### src/rtl/alb_pkg.sv
// Shared definitions for the ALB multi-precision sequencer: slice opcodes and
// the sequencer state encoding.
package alb_pkg;

    localparam logic [1:0] OP_OR   = 2'b00;
    localparam logic [1:0] OP_ADD  = 2'b01;
    localparam logic [1:0] OP_ANDN = 2'b10;
    localparam logic [1:0] OP_SUB  = 2'b11;

    typedef enum logic [1:0] {
        S_IDLE,
        S_ISSUE,
        S_DRAIN,
        S_DONE
    } seq_state_t;

endpackage

### src/rtl/alb_mp_sequencer.sv
// Word-serial initiator for a single ALB slice: splits a wide operation into
// DATA_WIDTH words (LSB first), chains carry through the slice and reassembles the result.
module alb_mp_sequencer
    import alb_pkg::*;
#(
    parameter int DATA_WIDTH = 8,
    parameter int WORDS      = 4
) (
    input  logic                          clk,
    input  logic                          reset,
    input  logic                          in_valid,
    output logic                          in_ready,
    input  logic [1:0]                    in_op,
    input  logic [WORDS*DATA_WIDTH-1:0]   in_a,
    input  logic [WORDS*DATA_WIDTH-1:0]   in_b,
    input  logic                          in_ci,
    output logic                          out_valid,
    input  logic                          out_ready,
    output logic [WORDS*DATA_WIDTH-1:0]   out_f,
    output logic                          out_co,
    output logic                          out_vo,
    output logic                          out_no,
    output logic                          out_zo,
    output logic [DATA_WIDTH-1:0]         alu_a,
    output logic [DATA_WIDTH-1:0]         alu_b,
    output logic                          alu_ci,
    output logic [1:0]                    alu_i,
    input  logic [DATA_WIDTH-1:0]         alu_f,
    input  logic                          alu_co,
    input  logic                          alu_vo,
    input  logic                          alu_no,
    input  logic                          alu_zo
);

    localparam int              W      = WORDS * DATA_WIDTH;
    localparam int              KW     = $clog2(WORDS);
    localparam logic [KW-1:0]   K_LAST = KW'(WORDS - 1);

    seq_state_t          state, next_state;
    logic [KW-1:0]       k;
    logic [KW-1:0]       k_prev;
    logic [1:0]          op_q;
    logic [W-1:0]        a_q, b_q, f_q;
    logic                ci_q;
    logic                zacc_q;
    logic                co_q, vo_q, no_q, zo_q;
    logic                unused_flags;

    // The slice's own N/Z only describe one word, so whole-word flags are rebuilt here.
    assign unused_flags = alu_no ^ alu_zo;

    assign k_prev = k - KW'(1);

    assign out_f  = f_q;
    assign out_co = co_q;
    assign out_vo = vo_q;
    assign out_no = no_q;
    assign out_zo = zo_q;

    always_ff @(posedge clk) begin
        if (reset) begin
            state <= S_IDLE;
        end else begin
            state <= next_state;
        end
    end

    always_comb begin
        next_state = state;
        in_ready   = 1'b0;
        out_valid  = 1'b0;
        alu_a      = '0;
        alu_b      = '0;
        alu_ci     = 1'b0;
        alu_i      = 2'b00;
        case (state)
            S_IDLE: begin
                in_ready = 1'b1;
                if (in_valid) begin
                    next_state = S_ISSUE;
                end
            end
            S_ISSUE: begin
                alu_a  = a_q[int'(k)*DATA_WIDTH +: DATA_WIDTH];
                alu_b  = b_q[int'(k)*DATA_WIDTH +: DATA_WIDTH];
                // Previous word's carry arrives combinationally from the slice this cycle.
                alu_ci = (k == '0) ? ci_q : alu_co;
                alu_i  = op_q;
                if (k == K_LAST) begin
                    next_state = S_DRAIN;
                end
            end
            S_DRAIN: begin
                alu_i      = op_q;
                next_state = S_DONE;
            end
            S_DONE: begin
                out_valid = 1'b1;
                if (out_ready) begin
                    next_state = S_IDLE;
                end
            end
            default: next_state = S_IDLE;
        endcase
    end

    always_ff @(posedge clk) begin
        if (reset) begin
            k      <= '0;
            op_q   <= 2'b00;
            a_q    <= '0;
            b_q    <= '0;
            ci_q   <= 1'b0;
            f_q    <= '0;
            zacc_q <= 1'b0;
            co_q   <= 1'b0;
            vo_q   <= 1'b0;
            no_q   <= 1'b0;
            zo_q   <= 1'b0;
        end else begin
            case (state)
                S_IDLE: begin
                    if (in_valid) begin
                        op_q   <= in_op;
                        a_q    <= in_a;
                        b_q    <= in_b;
                        ci_q   <= in_ci;
                        k      <= '0;
                        f_q    <= '0;
                        zacc_q <= 1'b1;
                        co_q   <= 1'b0;
                        vo_q   <= 1'b0;
                        no_q   <= 1'b0;
                        zo_q   <= 1'b0;
                    end
                end
                S_ISSUE: begin
                    if (k != '0) begin
                        f_q[int'(k_prev)*DATA_WIDTH +: DATA_WIDTH] <= alu_f;
                        zacc_q <= zacc_q & (alu_f == '0);
                    end
                    k <= (k == K_LAST) ? '0 : k + KW'(1);
                end
                S_DRAIN: begin
                    f_q[(WORDS-1)*DATA_WIDTH +: DATA_WIDTH] <= alu_f;
                    co_q <= alu_co;
                    vo_q <= alu_vo;
                    no_q <= alu_f[DATA_WIDTH-1];
                    zo_q <= zacc_q & (alu_f == '0);
                end
                default: begin
                end
            endcase
        end
    end

endmodule

### config.mk
export PLATFORM = ihp-sg13g2
export DESIGN_NAME = alb_mp_sequencer
export DESIGN_NICKNAME = d
export VERILOG_FILES = /design/src/rtl/alb_pkg.sv /design/src/rtl/alb_mp_sequencer.sv
export SDC_FILE = /design/constraint.sdc
export NUM_CORES = 1
export LEC_CHECK = 0
export BUFFER_PORTS_ARGS = -buffer_cell sg13g2_buf_4
export CAP_MARGIN = 20
export CORE_ASPECT_RATIO = 2
export CORE_MARGIN = 20
export CORE_UTILIZATION = 55
export CTS_BUF_LIST = sg13g2_buf_8
export DETAILED_ROUTE_END_ITERATION = 8
export PLACE_DENSITY = 0.87
export SYNTH_ARGS = -nofsm -noshare
export SYNTH_HDL_FRONTEND = slang
export SYNTH_SLANG_ARGS = --single-unit
### constraint.sdc
create_clock -name clk -period 1.16 [get_ports clk]
set_input_delay 0.058 -clock clk [delete_from_list [all_inputs] [get_ports clk]]
set_output_delay 0.058 -clock clk [all_outputs]
set_load 0.005 [all_outputs]
# [Word-level counts from Yosys, hierarchy flattened]
# Index checks and enable logic that the tools add are counted.
[op_classes] bitwise=1 reduce_logical=14 eq_ne=8 addsub=3 muxes=27 n_shift=4
[op_table] op="2-to-1 mux 32 bit" n=2
[op_table] op="indexed part select 32 x 6 -> 8 bit" n=2
[op_table] op="case mux 24 bit (2 select lines)" n=1
[op_table] op="negator 5 -> 33 bit" n=1
[op_table] op="variable shift 8 x 33 -> 32 bit, first input constant" n=1
[op_table] op="indexed part select 8 x 33 -> 32 bit" n=1
[op_table] op="bitwise mux 32 bit" n=1
[op_table] op="case mux 8 bit (3 select lines)" n=1
[op_table] op="2-to-1 mux 8 bit" n=2
[op_table] op="2-to-1 mux 2 bit" n=6
[op_table] op="case mux 1 bit (2 select lines)" n=5
[op_table] op="AND reduction 3 bit" n=3
[op_table] op="zero test 8 bit" n=1
[op_table] op="inequality test 2 bit, second input constant" n=4
[op_table] op="case mux 2 bit (4 select lines)" n=1
[op_table] op="2-to-1 mux 1 bit" n=7
[op_table] op="equality test 2 bit, second input constant" n=3
[op_table] op="AND reduction 2 bit" n=3
[op_table] op="nonzero test 2 bit" n=3
[op_table] op="zero test 2 bit" n=2
[op_table] op="case mux 2 bit (2 select lines)" n=1
[op_table] op="nonzero test 3 bit" n=1
[op_table] op="adder 2 x 1 -> 2 bit, second input constant" n=1
[op_table] op="equality test 2 x 1 -> 1 bit, second input constant" n=1
[op_table] op="other kinds (3)" n=3
[word_totals] register_bits=108 out_inout_bits=57

# [Longest topological paths before layout]
# Gate-level depths: netlist (run 1).
[depth] depth_word=6 depth_mapped=7 depth_no_buf=4

# [Least setup slack after synthesis (run 1)]
# OpenSTA, ideal clock, no wires.
[synth_timing] kind="register -> register" from="register state[0]" to="register a_q[0]" setup_slack_ps=179 path_stages_with_launch=8 arrival_time_ps=853 required_time_ps=1032 path_buffers=3 path_cell_list="dfrbpq_1 > buf_16 > nand2b_2 > nor2_2 > buf_8 > buf_16 > nand2_2 > a21oi_2"
[synth_via] elab_chain_len=2
[synth_lines] element="start, declared" line="alb_mp_sequencer.sv:39" rtl="seq_state_t state, next_state;"
[synth_lines] element="start signal, assigned" line="alb_mp_sequencer.sv:64" rtl="state <= next_state;"
[synth_lines] element="zero test 2 bit" line="alb_mp_sequencer.sv:121" rtl="case (state)"
[synth_lines] element="AND reduction 2 bit (no line)"
[synth_lines] element="end signal, assigned" line="alb_mp_sequencer.sv:125" rtl="a_q <= in_a;"
[synth_lines] element="end, declared" line="alb_mp_sequencer.sv:43" rtl="logic [W-1:0] a_q, b_q, f_q;"
# No other way between the ends.
# A chain may end at the register's enable or synchronous reset.

# [Worst setup path in the final report (run 1)]
[layout_timing] from="register state[1]" to="register f_q[12] (netlist: out_f[12])"
[layout_via] elab_chain_len=3 elab_cells_between_ends=7 classes_between="eq/ne (3); mux (1); reduce/logical (3)"
[layout_lines] element="equality test 2 x 1 -> 1 bit / zero test 2 bit (equally long branches)" line="alb_mp_sequencer.sv:121"
[layout_lines] element="inequality test 2 bit (no line) / nonzero test 2 bit (equally long branches)"
[layout_lines] element="AND reduction 3 bit (no line)"
[layout_lines] element="end signal, assigned by index" line="alb_mp_sequencer.sv:139" rtl="f_q[int'(k_prev)*DATA_WIDTH +: DATA_WIDTH] <= alu_f;"
[layout_lines] element="end signal, assigned by index" line="alb_mp_sequencer.sv:145" rtl="f_q[(WORDS-1)*DATA_WIDTH +: DATA_WIDTH] <= alu_f;"
[layout_lines] element="end, declared" line="alb_mp_sequencer.sv:43"
# Parallel ways exist; a longest one is shown, timed or not.

==> metrics, run 1 <==
status=finished with violations; failing checks=max-fanout violations; DR vias/cell=5.523; Lkg Pwr=0.3414 µW; layout cell share with drive strength beyond 1=0.2943; worst slack at placement=between 0.05 and 0.06 ns; critical path class=flip-flop to flip-flop; Slew @ Worst Pin=0.3724 ns; via count=4,805; Mapped Cells=517; Setup violations, final=0; initial drt markers=292; peak fanout along the critical path=8; Final Worst Setup Slack=0.02657 ns; Synth top area share=0.5407; area delta synth->final=42.94%; Crit-path slowest cell=dfrbpq_1; initial antenna violation count=0; syn_area_per_cell=18.93 µm²; GRT Total Usage=0.1049; Cell Area, Placed=0.01245 mm²; CTS tree=built; total gr overflow=0; Die Ht=228.6 µm; vias in the first global route=4,730; Final Max Tran Viols=0; clock tree root buffer cell=buf_8; Well Taps=0; CTS H-tree depth=4; crit path launch type=flip-flop; # DRC=0; Ant. Diodes=0; Worst Path Required=1.24 ns; largest net degree at the start of global routing=17; Final Critical Period=1.133 ns; average wire per standard cell=27.33 µm; WP buf/inv=2; post-synthesis sequential area ratio=0.5407; class of the worst hold path=primary input to flip-flop; fmax=882.3 MHz; Max clock buf depth=2; Critical Path Max Stage Delay=0.22 ns; max-cap violation count=0; Initial Util=0.5615; first-pass GRT wire length=34,580 µm; top post-synthesis cells by count=115 x nand2_1, 108 x dfrbpq_1, 49 x a21oi_1, 30 x a21oi_2, 30 x nand2_2; io pins=140; Slew headroom=0.8515; Crit path max-delay family=simple AND/OR/NAND/NOR gates; critical path cell sequence=buf_1 -> nand2b_1 -> buf_2 -> nor2_2 -> a22oi_1 -> nor2_1; Core ar.=0.01743 mm²; Mapped Area=0.009785 mm²; routability cong.=around 0.54; Final ANT Viol Nets=0; PD cells=584.7 mW/mm²; PortBufs=~140; worst vdd ir=7396 µV; CTS clk-pin slew, worst paths=~0.030 ns; Netlist cell types=30; Final HPWL DP=17,670 µm; top post-synthesis cells by area=dfrbpq_1 54%, nand2_1 8.5%, mux4_1 6.2%, a21oi_1 4.5%, a21oi_2 4.5%; Clock Skews=approximately 0.0052 ns; Cell Rows=49; CTS Buf Count=17; WP data arrival=1.21 ns; pins over their fanout limit=1; die area=0.03071 mm²; Layout Cells excl Fill=870; NumNets Final=951; Die X=134.3 µm; Synth warnings=1; Clk Latency, worst-skew pair=0.23 ns; FF+latch count, synth=108; drt first pass iters=5; WL final=~24,000 µm; placed cell count=slightly below 800; count leader, synth=nand2_1; Final Hold Viols=0; Yosys top cell by area=dfrbpq_1; setup slack, reg-to-reg=between 0.02 and 0.03 ns; Tcrit/Tclk final=0.9771; clock sink count=108; top_reg_cell synth=dfrbpq_1; final design instance area without fill=0.01399 mm²; critical path capture point type=flip-flop
-- through the flow --
stage | TNS [ns] | hold slack (ns) | utilization | power (µW)
floorplan | 0 | 0.1572 | - | 5783
global placement | 0 | 0.2186 | 0.7147 | 6040
detailed placement | 0 | 0.2249 | 0.7147 | 6069
CTS | 0 | 0.001144 | 0.7921 | 8118
global route | -0.07585 | 0.001038 | 0.8027 | 8415
finish | 0 | 0.01534 | 0.8027 | 8178
-- power breakdown --
group | total (µW) | switching, µW | internal (µW)
logic | 934 | 423 | 511
clock network | 1970 | 894 | 1080
registers | 5270 | 53.9 | 5220
-- metal layers --
metal	part of all wire	track usage	routed length, µm
Metal2	0.60	0.3085	14180
Metal3	0.36	0.1324	8611
Metal4	0.042	0.0006154	990
Metal5	0	0	0
-- timing repair --
| item | CTS | global route |
|---|---|---|
| pin swaps | 0 | 1 |
| hold buffers | 53 | 6 |
| hold endpoints to repair | 54 | 6 |
| setup endpoints to repair | 17 | 39 |
| setup buffers | 3 | 6 |
| gates resized for setup | 9 | 13 |
-- worst paths after layout --
path / from / endpoint / cells past startpoint
hold / removal: in_b[4] / b_q[4] / 3
hold reg to reg: a_q[16] / a_q[16] / 2
setup / recovery: state[1] / out_f[12] / 6
setup reg to reg: state[1] / out_f[12] / 6
-- worst register-to-register path, stage delays in order (launching register included) --
cell	delay, ns
dfrbpq_1	0.22
buf_1	0.13
nand2b_1	0.12
buf_2	0.11
nor2_2	0.14
a22oi_1	0.11
nor2_1	0.14
-- cells in the final DEF, fill, tap and decap left out, drive strengths merged --
| master | instances |
|---|---|
| inv | 9 |
| buf | 225 |
| nand2 | 145 |
| a21oi | 79 |
| or3 | 1 |
| and4 | 2 |
| tiehi | 108 |
| nand3 | 11 |
| dlygate4sd3 | 59 |
| nor3 | 2 |
| and3 | 1 |
| and2 | 27 |
| nor2 | 30 |
| or2 | 2 |
| nand2b | 5 |
| o21ai | 6 |
| a22oi | 21 |
| a21o | 8 |
| nor2b | 4 |
| mux4 | 16 |
| nor4 | 1 |
| dfrbpq | 108 |
-- kinds of logic (layout without fill, tap and decap cells) --
| logic type | after synthesis | in the layout | synth area share |
|---|---|---|---|
| AO/OA/AOI/OAI | 114 | 114 | 0.1292 |
| buffers and inverters | 47 | 293 | 0.07010 |
| flip-flops | 108 | 108 | 0.5407 |
| multiplexers | 16 | 16 | 0.06231 |
| other | 1 | 108 | 0.0007418 |
| AND/OR/NAND/NOR | 231 | 231 | 0.1969 |
-- area by class of cell --
type	instances	area (µm²)
multi-input combinational	361	3807
timing repair buffer	267	3651
tie	108	783.8
clock buffer	17	401.0
clock inverter	4	21.77
fill	646	3438
sequential	108	5296
inverter	5	27.22
-- sequential cells by signal (all words and copies together) (netlist names) --
register and flops:
out_no 1, out_zo 1, out_co 1, op_q 2, zacc_q 1, out_vo 1, state 2, ci_q 1
b_q 32, out_f 32, k 2, a_q 32
(Power assumes the default switching activity.)
==> inputs of run 2 (changes only) <==
--- a/config.mk
+++ b/config.mk
@@ -5,6 +5,7 @@
 export SDC_FILE = /design/constraint.sdc
 export NUM_CORES = 1
 export LEC_CHECK = 0
+export ABC_AREA = 1
 export BUFFER_PORTS_ARGS = -buffer_cell sg13g2_buf_4
 export CAP_MARGIN = 20
 export CORE_ASPECT_RATIO = 2
==> run 2 against run 1 <==
Effect of this change: the run still ends with max-fanout violations unresolved; wire length is 2.1% lower; maximum frequency is 2.1% lower; clock-buffer cell count stayed put; critical path depth stayed put; final area is 4.5% lower; clock skew is 0.00065 ns lower; first-iteration DRC count is 8.2% lower; synthesized cell count is 18% higher; die area is 2.3% lower; area after synthesis is 3.0% lower; utilization is 0.78 points lower; critical path type is now flip-flop to primary output; largest cell class unchanged.
==> metrics, run 2 <==
status=finished with violations; failing checks=max-fanout violations; Critical Path Max Stage Delay=0.22 ns (about the same); WP data arrival=1.10 ns (-0.11 ns); NumNets Final=996 (+4.7%); top post-synthesis cells by area=dfrbpq_1 56%, a21oi_1 11%, o21ai_1 6.9%, nand2_1 5.0%, inv_1 4.9%; sequential share of power=0.618 (-0.027); Metal4 WL=1350 µm (+36%); CTS Buf Count=17 (unchanged); Metal3 wire len=9190 µm (+6.7%); io pins=140 (unchanged); FF-to-FF path depth=8 (+2); Synth top area share=0.5576 (+0.01689); Cell Rows=48 (-2.0%); critical path class=flip-flop to primary output; Initial Util=0.5646 (+0.003014); top_reg_cell synth=dfrbpq_1; Max clock buf depth=2 (unchanged); count leader, synth=a21oi_1; Yosys top cell by area=dfrbpq_1; layout cell share with drive strength beyond 1=0.2459 (-0.04835); Register Area=0.005296 mm² (unchanged); drt first pass iters=4 (-1); routability cong.=0.5946 (+10%); logic gate share of total power=0.169 (+0.055); WL final=23,290 µm (-2.1%); DR vias/cell=5.597 (+1.3%); Post-Route Utilization=0.7949 (-0.007781); initial antenna violation count=0 (unchanged); DRT Metal2 WL=12,750 µm (-10%); Final Max Tran Viols=0 (unchanged); # DRC=0 (unchanged); pins over their fanout limit=1 (unchanged); top post-synthesis cells by count=115 x a21oi_1, 108 x dfrbpq_1, 86 x inv_1, 72 x o21ai_1, 66 x nand2_1; CTS clk-pin slew, worst paths=0.03 ns (about the same); commonest non-fill, non-tap cell in the layout=buf_4; Well Taps=0 (unchanged); hold depth=3 (unchanged); Die Ht=225.8 µm (-1.3%); largest net degree at the start of global routing=17 (unchanged); Min Hold Slack=0.02736 ns (+0.01202 ns); via count=5,121 (+6.6%); Net Sw Power=1858 µW (+36%); fmax=863.9 MHz (-2.1%); Lkg Pwr=0.3260 µW (-4.5%); PD cells=684.5 mW/mm² (+17%); Int Pwr=7288 µW (+7.1%); Final HPWL DP=18,520 µm (+4.8%); RSZ-0062 raised after global routing=yes; placed cell count=877 (+12%); most frequent cells in the layout=141 x buf_4, 108 x tiehi, 105 x dfrbpq_1; Multi-input gate area=0.003371 mm² (-11%); Clock Skews=0.004536 ns (-0.0006517 ns); Filler Cells Inserted=675 (+4.5%); Setup violations, final=0 (unchanged); peak fanout along the critical path=7 (-1); CTS H-tree depth=4 (unchanged); Clk Latency, worst-skew pair=0.23 ns (about the same); crit path launch type=flip-flop; vias in the first global route=5,022 (+6.2%); die area=0.03000 mm² (-2.3%); Mapped Cells=611 (+18%); Synth warnings=1 (unchanged); FF+latch count, synth=108 (unchanged); Final ANT Viol Nets=0 (unchanged); clock network fraction of total power=0.213 (-0.028); Ant. Diodes=0 (unchanged); Layout Cells excl Fill=915 (+5.2%); CTS tree=built; class of the worst hold path=primary input to flip-flop; syn_area_per_cell=15.53 µm² (-18%); Worst Path Required=1.10 ns (-0.14 ns); Net Sw Frac=0.2031 (+0.03551); clock sink count=108 (unchanged); post-synthesis sequential area ratio=0.5576 (+0.01689); Crit-path slowest cell=dfrbpq_2; setup slack, reg-to-reg=0.07 ns (+0.04 ns); Tcrit/Tclk final=0.9979 (+0.02083); Die X=132.9 µm (-1.1%); Mapped Area=0.009489 mm² (-3.0%); Slew headroom=0.9194 (+0.06793); PortBufs=137 (unchanged); area delta synth->final=40.80%; critical path capture point type=primary output; GRT Total Usage=0.1080 (+0.003129); max-cap violation count=0 (unchanged); Core ar.=0.01681 mm² (-3.5%); critical path cell sequence=nand2_2 -> inv_2 -> buf_4 -> a22oi_1 -> a21oi_2 -> buf_8; clock tree root buffer cell=buf_8; average wire per standard cell=25.45 µm (-6.9%); initial drt markers=268 (-8.2%); total gr overflow=0 (unchanged); Slew @ Worst Pin=0.2021 ns (-0.1703 ns); Netlist cell types=23 (-23%); first-pass GRT wire length=35,550 µm (+2.8%); worst vdd ir=9637 µV (+30%); Final Hold Viols=0 (unchanged); Final Critical Period=1.158 ns (+0.02417 ns)
-- run 2: changes by cell type in the layout (fill, tap and decap cells not counted), sizes merged, moves of 27 or more --
cell         previous run  this run
a21oi                  79       117
and2                   27         0
dlygate4sd3            59         2
inv                     9        93
nand2                 145        68
o21ai                   6        72
-- run 2: through the flow --
| step | area, µm² | setup WS (ns) | setup TNS, ns | total power (µW) |
|---|---|---|---|---|
| finish | 13360 | 0.002402 | 0 | 9146 |
| global route | 13360 | -0.06845 | -0.7565 | 9472 |
| global placement | 12420 | 0.04819 | 0 | 6937 |
| detailed placement | 12420 | -0.01290 | -0.03624 | 7006 |
| floorplan | 10270 | 0.2432 | 0 | 6396 |
| CTS | 13110 | 0.001216 | 0 | 9057 |
-- run 2: critical path: cells and delay by family (launching register included) --
kind,cells,cell delay [ns]
compound gates,2,0.25
buf+inv,3,0.31
simple gates,1,0.08
flops,1,0.22
-- run 2: what timing repair did --
item,CTS,global route
pin swaps,4,18
endpoints found under the setup margin,28,58
endpoints found under the hold margin,5,1
setup buffers,10,6
resized for setup,34,36
hold buffers,1,1
-- run 2: path summary, 6_finish.rpt --
path / startpoint / end
max: k[1] / alu_b[0]
min: in_a[18] / a_q[18]
max reg2reg: state[0] / out_f[5]
min reg2reg: a_q[22] / a_q[22]
-- run 2: power by group through the flow --
| stage | clock [µW] | combinational (µW) | sequential, µW |
|---|---|---|---|
| floorplan | 0 | 756 | 5640 |
| global placement | 0 | 1260 | 5670 |
| detailed placement | 0 | 1320 | 5690 |
| CTS | 1980 | 1440 | 5640 |
| global route | 2100 | 1700 | 5670 |
| finish | 1950 | 1550 | 5650 |
-- run 2: per-layer routing --
metal / global-route usage / share of wire
Metal4: 0.006553 / 0.058
Metal2: 0.2977 / 0.55
Metal3: 0.1470 / 0.39
Metal5: 0 / 0.000043
-- run 2: kinds of logic after synthesis --
family	count (synthesis)	share of synthesized area
AOI/OAI and AO/OA	224	0.2219
and+or+nand+nor	142	0.1226
DFF	108	0.5576
other	1	0.0007649
buffers and inverters	136	0.09715
-- run 2: cell type report --
cell class | instances | share of cell area
multi-input cells | 366 | 0.2523
tie cells | 108 | 0.05866
repair buffers | 223 | 0.2231
inverters | 89 | 0.03789
clock buffers | 17 | 0.03001
flip-flops and latches | 108 | 0.3964
clock inverters | 4 | 0.001630
==> inputs of run 3 (changes only) <==
--- a/config.mk
+++ b/config.mk
@@ -14,6 +14,7 @@
 export CTS_BUF_LIST = sg13g2_buf_8
 export DETAILED_ROUTE_END_ITERATION = 8
 export PLACE_DENSITY = 0.87
+export REMOVE_ABC_BUFFERS = 1
 export SYNTH_ARGS = -nofsm -noshare
 export SYNTH_HDL_FRONTEND = slang
 export SYNTH_SLANG_ARGS = --single-unit
==> run 3 against run 2 <==
Effect of this change: non-clock buffer count rose by 16; utilization grew 1.6 points; sequential share of layout area is 0.77 points lower; highest routed layer unchanged; largest cell class unchanged; the run still ends with max-fanout violations unresolved; wire length rose by 5.1%; largest power group unchanged; maximum frequency hardly changed; clock power hardly changed.
==> metrics, run 3 (synthesis gave the netlist of run 2 again) <==
status=finished with violations; failing checks=max-fanout violations; Layout Cells excl Fill=931 (+1.7%); fmax=863.5 MHz (about the same); commonest non-fill, non-tap cell in the layout=buf_4; clock sink count=108 (unchanged); Final ANT Viol Nets=0 (unchanged); crit path launch type=flip-flop; setup slack, reg-to-reg=0.05 ns (-0.02 ns); layout cell share with drive strength beyond 1=0.2642 (+0.01833); WP data arrival=1.10 ns (about the same); DR vias/cell=5.815 (+3.9%); CTS Buf Count=17 (unchanged); Clk Latency, worst-skew pair=0.23 ns (about the same); Die X=132.9 µm (unchanged); # DRC=0 (unchanged); Die Ht=225.8 µm (unchanged); total gr overflow=0 (unchanged); NumNets Final=1,012 (+1.6%); pins over their fanout limit=1 (unchanged); Slew @ Worst Pin=0.1915 ns (-0.01053 ns); initial drt markers=462 (+72%); Well Taps=0 (unchanged); PD cells=683.9 mW/mm² (about the same); Core ar.=0.01681 mm² (unchanged); critical path cell sequence=nor2b_2 -> buf_8 -> buf_16 -> a22oi_1 -> a21oi_2 -> buf_8; GRT Total Usage=0.1087 (+0.0007448); max-cap violation count=0 (unchanged); clock tree root buffer cell=buf_8; Final HPWL DP=18,610 µm (+0.45%); Critical Path Max Stage Delay=0.23 ns (about the same); Worst Path Required=1.10 ns (about the same); Crit-path slowest cell=dfrbpq_2; Post-Route Utilization=0.8109 (+0.01598); Max clock buf depth=2 (unchanged); io pins=140 (unchanged); PortBufs=137 (unchanged); largest net degree at the start of global routing=17 (unchanged); Cell Rows=48 (unchanged); Initial Util=0.5646 (unchanged); WL final=24,480 µm (+5.1%); average wire per standard cell=26.29 µm (+3.3%); initial antenna violation count=0 (unchanged); area delta synth->final=43.63%; first-pass GRT wire length=35,760 µm (+0.59%); Clock Skews=0.006811 ns (+0.002275 ns); placed cell count=885 (+0.91%); drt first pass iters=4 (unchanged); most frequent cells in the layout=141 x buf_4, 108 x tiehi, 104 x dfrbpq_1; Lkg Pwr=0.3184 µW (-2.4%); peak fanout along the critical path=6 (-1); CP most frequent cell=buf_8; Tcrit/Tclk final=0.9983 (about the same); routability cong.=0.5852 (-1.6%); die area=0.03000 mm² (unchanged); WP buf/inv=3 (unchanged); Ant. Diodes=0 (unchanged); Final Critical Period=1.158 ns (+0.0004844 ns); via count=5,414 (+5.7%); Sum Neg Setup Slack=0 ns (unchanged); worst vdd ir=8929 µV (-7.3%); CTS H-tree depth=4 (unchanged); vias in the first global route=5,041 (+0.38%); Slew headroom=0.9236 (+0.004200); critical path capture point type=primary output; Crit path max-delay family=buffers and inverters; Setup violations, final=0 (unchanged); critical path class=flip-flop to primary output; Final Hold Viols=0 (unchanged); Final Max Tran Viols=0 (unchanged); CTS tree=built; RSZ-0062 raised after global routing=yes; class of the worst hold path=primary input to flip-flop; CTS clk-pin slew, worst paths=0.03 ns (about the same)
## run 3: changes by cell type in the layout (fill, tap and decap cells not counted), moves of 2 or more
| cell | before | now |
|---|---|---|
| nor2_2 | 13 | 15 |
| nand2_2 | 4 | 9 |
| buf_16 | 0 | 2 |
| buf_2 | 6 | 16 |
| buf_8 | 36 | 38 |
| buf_1 | 55 | 57 |
| nand2_1 | 64 | 59 |
| nor2_1 | 14 | 12 |
## run 3: what timing repair did
action,CTS,global route
hold buffers,1,1
resized for setup,19,48
pin swaps,1,27
setup endpoints to repair,17,61
setup buffers,5,19
hold endpoints to repair,3,1
## run 3: report_power, final
group | switching [µW] | total [µW] | internal, µW
clock | 895 | 1980 | 1080
combinational | 912 | 1700 | 792
sequential | 140 | 5640 | 5500
total | 1950 | 9320 | 7370
## run 3: metrics by stage
stage                     hold WS [ns]  worst slack, ns  power, µW  instance area, µm²
after floorplan                 0.1107           -1.504       6311                9849
after global placement          0.2346          0.07081       7010               12580
after detailed placement        0.2338          0.06627       7089               12580
after CTS                     0.008805         -0.02033       9097               13140
after global routing          0.001689         -0.07712       9630               13630
final                          0.02400         0.001917       9322               13630
## run 3: cell type report
class | instances | area [µm²]
Sequential cell | 108 | 5298
Multi-Input combinational cell | 366 | 3391
Timing Repair Buffer | 239 | 3224
Fill cell | 641 | 3179
Tie cell | 108 | 783.8
Inverter | 89 | 509.8
Clock buffer | 17 | 401.0
Clock inverter | 4 | 21.77
## run 3: worst register-to-register path, delay by kind of cell, from the launching register on
family	cells	stage delay [ns]
buffers and inverters	3	0.26
DFF	1	0.20
and+or+nand+nor	7	0.54
## run 3: final timing paths
check            from         to  cells past startpoint
max reg2reg  state[0]  out_f[25]                     10
min reg2reg   b_q[29]    b_q[29]                      2
max              k[0]   alu_b[2]                      6
min          alu_f[0]   out_f[8]                      3
## run 3: per-layer routing
| metal | vias up | routed length (µm) | track usage |
|---|---|---|---|
| Metal3 | 239 | 9177 | 0.1376 |
| Metal4 | 2 | 1385 | 0.0009362 |
| Metal2 | 2521 | 13900 | 0.3192 |
| Metal5 | - | 17 | 0 |
| Metal1 | 2652 | - | - |
